**src/rtl/fp_mul_iter_if.sv**
```systemverilog
// fp_mul_iter_if: operand/result bundle for the iterative binary32 multiplier.
//   a, b    : operands (binary32)
//   start   : request, honoured when enable=1 and busy=0
//   enable  : global advance; 0 stalls the unit
//   p       : registered product
//   busy    : operation in flight
//   done    : one-cycle completion pulse
// master = controller side, slave = multiplier side.
interface fp_mul_iter_if;
    logic [31:0] a;
    logic [31:0] b;
    logic        start;
    logic        enable;
    logic [31:0] p;
    logic        busy;
    logic        done;

    modport master (
        output a, b, start, enable,
        input  p, busy, done
    );

    modport slave (
        input  a, b, start, enable,
        output p, busy, done
    );
endinterface

```
**src/rtl/fp_mul_iter.sv**
```systemverilog
// fp_mul_iter: iterative IEEE-754 single-precision multiplier.
// Shift-add mantissa product, then one normalise/round (RNE) cycle.
// Shares the start/enable/busy/done handshake of the iterative divider.
// Ports:
//   clk : rising-edge clock
//   rst : asynchronous active-high reset
//   bus : fp_mul_iter_if.slave (a, b, start, enable in; p, busy, done out)
// Optional feature: define FMUL_RADIX4_EN to retire two multiplier bits per
// cycle (13-edge latency instead of 25); results are bit-identical.
module fp_mul_iter #(
    parameter int unsigned MANT_W   = 24,
    parameter int unsigned EXP_BIAS = 127
) (
    input  logic         clk,
    input  logic         rst,
    fp_mul_iter_if.slave bus
);

    localparam int unsigned PROD_W = 2 * MANT_W;
    localparam int unsigned FRAC_W = MANT_W - 1;
    localparam int unsigned CNT_W  = 5;
    localparam int unsigned EXP_W  = 10;
`ifdef FMUL_RADIX4_EN
    localparam int unsigned ITERS  = MANT_W / 2;
`else
    localparam int unsigned ITERS  = MANT_W;
`endif
    localparam logic [CNT_W-1:0] LAST_CNT = CNT_W'(ITERS - 1);

    typedef enum logic [1:0] {
        S_IDLE = 2'd0,
        S_CALC = 2'd1,
        S_NORM = 2'd2
    } state_t;

    state_t                   r_state;
    state_t                   w_state_nxt;
    logic [CNT_W-1:0]         r_cnt;
    logic [MANT_W-1:0]        r_ma;
    logic [MANT_W-1:0]        r_mb;
`ifdef FMUL_RADIX4_EN
    logic [MANT_W+1:0]        r_ma3;
`endif
    logic [PROD_W-1:0]        r_acc;
    logic                     r_sign;
    logic signed [EXP_W-1:0]  r_exp_sum;
    logic                     r_spec;
    logic [31:0]              r_spec_val;
    logic [31:0]              r_p;
    logic                     r_busy;
    logic                     r_done;

    logic                     w_load;
    logic                     w_step;
    logic                     w_finish;

    assign bus.p    = r_p;
    assign bus.busy = r_busy;
    assign bus.done = r_done;

    // Operand unpack and special-case classification at the sampling edge
    logic [7:0]        w_ea;
    logic [7:0]        w_eb;
    logic [FRAC_W-1:0] w_fa;
    logic [FRAC_W-1:0] w_fb;
    logic              w_a_nan, w_b_nan, w_a_inf, w_b_inf, w_a_zero, w_b_zero;
    logic              w_sign_in;
    logic              w_spec_in;
    logic [31:0]       w_spec_val_in;

    assign w_ea      = bus.a[30:23];
    assign w_eb      = bus.b[30:23];
    assign w_fa      = bus.a[FRAC_W-1:0];
    assign w_fb      = bus.b[FRAC_W-1:0];
    assign w_a_nan   = (w_ea == 8'hff) && (w_fa != '0);
    assign w_b_nan   = (w_eb == 8'hff) && (w_fb != '0);
    assign w_a_inf   = (w_ea == 8'hff) && (w_fa == '0);
    assign w_b_inf   = (w_eb == 8'hff) && (w_fb == '0);
    // Denormals are flushed, so a zero exponent means zero
    assign w_a_zero  = (w_ea == 8'h00);
    assign w_b_zero  = (w_eb == 8'h00);
    assign w_sign_in = bus.a[31] ^ bus.b[31];

    always_comb begin
        w_spec_in     = 1'b1;
        w_spec_val_in = 32'h0;
        if (w_a_nan || w_b_nan || (w_a_inf && w_b_zero) || (w_b_inf && w_a_zero)) begin
            w_spec_val_in = 32'h7fc0_0000;
        end else if (w_a_inf || w_b_inf) begin
            w_spec_val_in = {w_sign_in, 8'hff, 23'h0};
        end else if (w_a_zero || w_b_zero) begin
            w_spec_val_in = {w_sign_in, 31'h0};
        end else begin
            w_spec_in = 1'b0;
        end
    end

    // Partial product for the current iteration
    logic [PROD_W-1:0] w_pp;
`ifdef FMUL_RADIX4_EN
    logic [1:0] w_digit;
    assign w_digit = 2'(r_mb >> {r_cnt, 1'b0});
    always_comb begin
        w_pp = '0;
        case (w_digit)
            2'd1:    w_pp = PROD_W'(r_ma);
            2'd2:    w_pp = PROD_W'({r_ma, 1'b0});
            2'd3:    w_pp = PROD_W'(r_ma3);
            default: w_pp = '0;
        endcase
        w_pp = w_pp << {r_cnt, 1'b0};
    end
`else
    assign w_pp = r_mb[r_cnt] ? (PROD_W'(r_ma) << r_cnt) : '0;
`endif

    // Normalise and round-to-nearest-even from the finished accumulator
    logic                    w_hi;
    logic [FRAC_W-1:0]       w_frac;
    logic                    w_guard;
    logic                    w_sticky;
    logic                    w_rnd;
    logic [MANT_W-1:0]       w_frac_r;
    logic                    w_carry;
    logic signed [EXP_W-1:0] w_exp_fin;
    logic [31:0]             w_p_norm;

    assign w_hi     = r_acc[PROD_W-1];
    assign w_frac   = w_hi ? r_acc[PROD_W-2 -: FRAC_W] : r_acc[PROD_W-3 -: FRAC_W];
    assign w_guard  = w_hi ? r_acc[MANT_W-1] : r_acc[MANT_W-2];
    assign w_sticky = w_hi ? (|r_acc[MANT_W-2:0]) : (|r_acc[MANT_W-3:0]);
    assign w_rnd    = w_guard & (w_sticky | w_frac[0]);
    assign w_frac_r = {1'b0, w_frac} + MANT_W'(w_rnd);
    // Carry out of the fraction means the significand rounded up to 2.0
    assign w_carry  = w_frac_r[FRAC_W];
    assign w_exp_fin = r_exp_sum + EXP_W'(w_hi) + EXP_W'(w_carry);

    always_comb begin
        w_p_norm = {r_sign, w_exp_fin[7:0], w_frac_r[FRAC_W-1:0]};
        if (r_spec) begin
            w_p_norm = r_spec_val;
        end else if (w_exp_fin >= 10'sd255) begin
            w_p_norm = {r_sign, 8'hff, 23'h0};
        end else if (w_exp_fin <= 10'sd0) begin
            w_p_norm = {r_sign, 31'h0};
        end
    end

    // State register
    always_ff @(posedge clk or posedge rst) begin
        if (rst) begin
            r_state <= S_IDLE;
        end else begin
            r_state <= w_state_nxt;
        end
    end

    // Next-state logic; enable=0 holds the current state
    always_comb begin
        w_state_nxt = r_state;
        if (bus.enable) begin
            case (r_state)
                S_IDLE:  if (bus.start) w_state_nxt = S_CALC;
                S_CALC:  if (r_cnt == LAST_CNT) w_state_nxt = S_NORM;
                S_NORM:  w_state_nxt = S_IDLE;
                default: w_state_nxt = S_IDLE;
            endcase
        end
    end

    // Per-state strobes driving the datapath registers
    always_comb begin
        w_load   = 1'b0;
        w_step   = 1'b0;
        w_finish = 1'b0;
        if (bus.enable) begin
            case (r_state)
                S_IDLE:  w_load   = bus.start;
                S_CALC:  w_step   = 1'b1;
                S_NORM:  w_finish = 1'b1;
                default: ;
            endcase
        end
    end

    // Datapath and registered outputs
    always_ff @(posedge clk or posedge rst) begin
        if (rst) begin
            r_cnt      <= '0;
            r_ma       <= '0;
            r_mb       <= '0;
`ifdef FMUL_RADIX4_EN
            r_ma3      <= '0;
`endif
            r_acc      <= '0;
            r_sign     <= 1'b0;
            r_exp_sum  <= '0;
            r_spec     <= 1'b0;
            r_spec_val <= '0;
            r_p        <= '0;
            r_busy     <= 1'b0;
            r_done     <= 1'b0;
        end else begin
            r_done <= w_finish;
            if (w_load) begin
                r_ma       <= {~w_a_zero, w_fa};
                r_mb       <= {~w_b_zero, w_fb};
`ifdef FMUL_RADIX4_EN
                r_ma3      <= (MANT_W+2)'({~w_a_zero, w_fa}) + (MANT_W+2)'({~w_a_zero, w_fa, 1'b0});
`endif
                r_acc      <= '0;
                r_cnt      <= '0;
                r_sign     <= w_sign_in;
                r_exp_sum  <= EXP_W'(w_ea) + EXP_W'(w_eb) - EXP_W'(EXP_BIAS);
                r_spec     <= w_spec_in;
                r_spec_val <= w_spec_val_in;
                r_busy     <= 1'b1;
            end
            if (w_step) begin
                r_acc <= r_acc + w_pp;
                r_cnt <= r_cnt + CNT_W'(1);
            end
            if (w_finish) begin
                r_p    <= w_p_norm;
                r_busy <= 1'b0;
            end
        end
    end

endmodule

```
**src/flat_wrapper.sv**
```systemverilog
// flat-port wrapper written by rule: the top's interface ports become plain ports
module fp_mul_iter_flat 
#(
    parameter int unsigned MANT_W   = 24,
    parameter int unsigned EXP_BIAS = 127
)
  (clk, rst, bus_a, bus_b, bus_start, bus_enable, bus_p, bus_busy, bus_done);
  fp_mul_iter_if bus_i ();
  input  logic clk;
  input  logic rst;
  input wire logic [$bits(bus_i.a)-1:0] bus_a;
  input wire logic [$bits(bus_i.b)-1:0] bus_b;
  input wire logic [$bits(bus_i.start)-1:0] bus_start;
  input wire logic [$bits(bus_i.enable)-1:0] bus_enable;
  output wire logic [$bits(bus_i.p)-1:0] bus_p;
  output wire logic [$bits(bus_i.busy)-1:0] bus_busy;
  output wire logic [$bits(bus_i.done)-1:0] bus_done;
  assign bus_i.a = bus_a;
  assign bus_i.b = bus_b;
  assign bus_i.start = bus_start;
  assign bus_i.enable = bus_enable;
  assign bus_p = bus_i.p;
  assign bus_busy = bus_i.busy;
  assign bus_done = bus_i.done;
  fp_mul_iter #(.MANT_W(MANT_W), .EXP_BIAS(EXP_BIAS)) u_core (.clk(clk), .rst(rst), .bus(bus_i));
endmodule
```
**config.mk**
```make
export PLATFORM = asap7
export DESIGN_NAME = fp_mul_iter_flat
export DESIGN_NICKNAME = d
export VERILOG_FILES = /design/src/rtl/fp_mul_iter_if.sv /design/src/rtl/fp_mul_iter.sv /design/src/flat_wrapper.sv
export SDC_FILE = /design/constraint.sdc
export NUM_CORES = 1
export LEC_CHECK = 0
export BUFFER_PORTS_ARGS = -buffer_cell BUFx2_ASAP7_75t_R
export CAP_MARGIN = 20
export CELL_PAD_IN_SITES_DETAIL_PLACEMENT = 0
export CELL_PAD_IN_SITES_GLOBAL_PLACEMENT = 1
export CORE_MARGIN = 1
export CORE_UTILIZATION = 44
export CORNER = BC
export DETAILED_ROUTE_END_ITERATION = 10
export GPL_TIMING_DRIVEN = 1
export PLACE_DENSITY_LB_ADDON = 0.08
export SYNTH_ARGS = -nofsm -noshare
export SYNTH_HDL_FRONTEND = slang
export SYNTH_SLANG_ARGS = --single-unit
```
**constraint.sdc**
```tcl
# times in ps, capacitances in fF
create_clock -name clk -period 860 [get_ports clk]
set_input_delay 0 -clock clk [delete_from_list [all_inputs] [get_ports clk]]
set_output_delay 0 -clock clk [all_outputs]
set_load 1 [all_outputs]
```
==> run metrics <==
count of antenna diodes in the layout=0; die span in y=24.6 um; die outline width=between 20 and 25 um; detail-routed via count per cell=7.94; CTS Buffer Depth=2; count of standard-cell rows=83; Die Area=roughly 600 um2; setup slack on the worst flop-to-flop path=~85 ps; most frequent standard cell in the layout excluding fill and tap cells=BUFx2; final number of setup-violating endpoints=0; clock buffers created by TritonCTS=17; number of clock sinks seen by CTS=between 150 and 200; number of nets in the layout=around 2,300; r2r worst-path depth=26; min Tclk post-route=slightly below 800 ps; clock edge transition at the registers on the reported setup and hold paths=around 11 ps; drt initial violations=525; reg-to-reg critical path endpoint=u_core.bus.p[12]; number of post-CTS setup repair buffers=0; Critical path origin=u_core.r_acc[47]; Routed Wire Length=6110 um; share of cells above drive strength 1=44.6%; most used cells in the layout excluding fill and tap cells=BUFx2 (366), INVx1 (167), DFFASRHQNx1 (152), TIEHIx1 (152), AO21x1 (125); Pleak=between 150 and 200 nW; minimum hold slack=slightly above 0.9 ps; clock tree from TritonCTS=built; arrival time of the worst setup path=825 ps; global placement routability congestion=about 0.61; DP HPWL=around 4500 um; startpoint of the worst register-to-register path=u_core.r_acc[47]; startpoint-to-endpoint class of the critical path=register to register; worst slew slack as a fraction of its limit=between 30% and 40%; first-pass iteration count of the detailed router=4; filler instances=about 2,700; relative contribution of the clock network to total power=11.0%; global-route wire length before repair=slightly above 9000 um; reported max-cap violation count=0; average wire per standard cell=about 2.5 um; slew at the pin closest to its max-slew limit=~190 ps; initial cell density of the core=roughly 44%; status=finished, final reports clean; capturing element type of the critical path=register; power dissipated by switching net loads=approximately 0.0015 W; maximum number of pins on one net before global-route repair=89; fraction of power consumed by combinational cells=between 70% and 80%; Max Clock Freq=around 1.3 GHz; type of origin of the critical path=register; total negative setup slack=0 ps; Clock Latency Late Sink=about 70 ps; unique cell type count in the Yosys netlist=a little under 50; switching portion of total power=about 46%; root buffer cell=BUFx8; RSZ-0062 raised after global routing=false; Synth Area per Inst=around 0.13 um2; setup skew after layout=about 18 ps; total power density per cell area=12,100 nW/um2; crit path max fanout=23; footprint of the flip-flops and latches=just under 60 um2; Core ar.=505 um2; remaining antenna violation count after routing=0; worst-case vdd ir drop=between 0.003 and 0.004 V; overall global routing resource usage=around an eighth; Area growth syn-to-layout=17.0%; classification of the worst-slack hold path=input port to async pin; fraction of synthesis flops using an asynchronous set or reset pin=100%; utilization after layout=~52%; number of standard cells after synthesis=around 1,800; total standard cell area after synthesis=224 um2; number of hold violations in the final report=0; DRC=0; part of the Yosys area used for sequential elements=about a quarter; total vias in the final route=19,000; sequential group share of total power=16.7%; footprint of the multi-input gates=roughly 150 um2; count of input and output buffers=between 100 and 150; warnings from Yosys=1; number of pins with negative max-slew slack in the final report=0; required time of the critical path=just over 900 ps; top-level port count=between 100 and 150; internal portion of total power=about 0.0017 W; H-tree lvl count=4; Final Cycle Share=roughly nine tenths; overflow left after global routing=0; Post-synth top flop=DFFASRHQNx1; synthesis-stage register bit count=about 150; vias in the first global route=16,800; worst setup path endpoint=u_core.bus.p[12]
## layer usage
layer  GRT usage, %  vias up  wire, um  share of wire, %
M5             1.67        0        67               1.1
M4             3.16       82       476               7.8
M3             24.9      961      3080                50
M1                -     7058         -                 -
M7                0        -         0                 0
M2             28.8    10900      2490                41
M6                0        0         0                 0
## logic make-up after synthesis
group                      share of synthesized area (%)
and+or+nand+nor                                     25.4
AOI/OAI and AO/OA                                   30.9
xor gates and xnor gates                            7.97
adders and majority gates                           2.78
other                                             0.0195
DFF                                                 25.7
buffers and inverters                               7.14
## registers in the layout, summed over array words and instances, names as in the netlist
register / count
u_core.r_exp_sum: 10
u_core.r_ma: 24
u_core.r_spec_val: 3
u_core.r_sign: 1
u_core.bus.p: 32
u_core.r_state: 2
u_core.bus.busy: 1
u_core.r_spec: 1
u_core.r_acc: 48
u_core.r_mb: 24
u_core.bus.done: 1
u_core.r_cnt: 5
## metrics by stage
stage | cells | worst slack, ps | cell area [um2] | power (W)
floorplan | 1921 | 198 | 231 | 0.00251
detailed placement | 2100 | 100 | 236 | 0.00273
global placement | 2100 | 104 | 236 | 0.00272
CTS | 2396 | 91.4 | 262 | 0.00315
global route | 2396 | 58.9 | 262 | 0.00327
finish | 2396 | 85.0 | 262 | 0.00317
## area by class of cell
class | count | share of cell area [%]
Multi-Input combinational cell | 1346 | 57.4
Sequential cell | 152 | 22.0
Timing Repair Buffer | 380 | 10.7
Inverter | 168 | 2.81
Tie cell | 152 | 2.54
Clock buffer | 22 | 2.34
Tap cell | 166 | 1.85
Clock inverter | 10 | 0.462
## how the worst min path moves through the flow
stage / to / startpoint
after floorplan: u_core.r_state[1] / bus_enable
after global placement: u_core.r_state[1] / bus_enable
after detailed placement: u_core.r_state[1] / bus_enable
after CTS: u_core.r_exp_sum[2] / bus_a[25]
after global routing: u_core.r_exp_sum[2] / bus_a[25]
final: u_core.bus.p[14] / rst
## power by group through the flow
stage,clock (W),sequential (W),combinational (W)
6_report,0.000349,0.000530,0.00229
4_1_cts,0.000351,0.000529,0.00227
3_5_place_dp,0,0.000534,0.00220
2_1_floorplan,0,0.000484,0.00203
5_1_grt,0.000362,0.000538,0.00237
3_3_place_gp,0,0.000533,0.00219
## synth_stat cells (20+ instances only)
cell         instances  area [um2]
XNOR2x2             88        14.1
INVx1              168        7.35
AOI21x1             36        4.20
AND3x1              77        6.74
OR2x2               76        6.65
OR4x1               22        2.25
NOR2x1              42        3.67
OAI21x1             49        5.72
AO21x1             125        10.9
DFFASRHQNx1        152        57.6
OA21x2             120        12.2
BUFx2               75        5.47
AO32x1              34        3.97
OAI22x1             26        3.79
NAND2x1            120        10.5
AND2x2             108        9.45
AO221x1             20        2.92
MAJx2               35        4.59
OA211x2             93        10.8
OR3x1               84        7.35
AND4x1              34        3.47
## worst max-delay path: stages, from the launching register on
cell and delay (ps):
DFFASRHQNx1 63, BUFx3 34, AND2x2 24, AO21x1 20, OR3x1 30, OR5x1 44
NOR3x1 17, NAND2x1 15, OR4x1 36, OR5x1 46, OR3x1 34, NOR2x1 14
INVx1 7, OR3x1 23, FAx1 25, INVx1 17, OR3x1 29, OR2x2 25
OR3x1 28, OR2x2 22, OR3x1 28, INVx1 9, OA22x2 20, INVx1 6
OR4x1 68, BUFx3 42, OAI22x1 13
## timing repair
item / 4_1_cts / 5_1_grt
endpoints found under the hold margin: 133 / 0
resized for setup: 0 / 0
setup endpoints to repair: 0 / 0
hold buffers: 264 / 0
(Power assumes the default switching activity.)
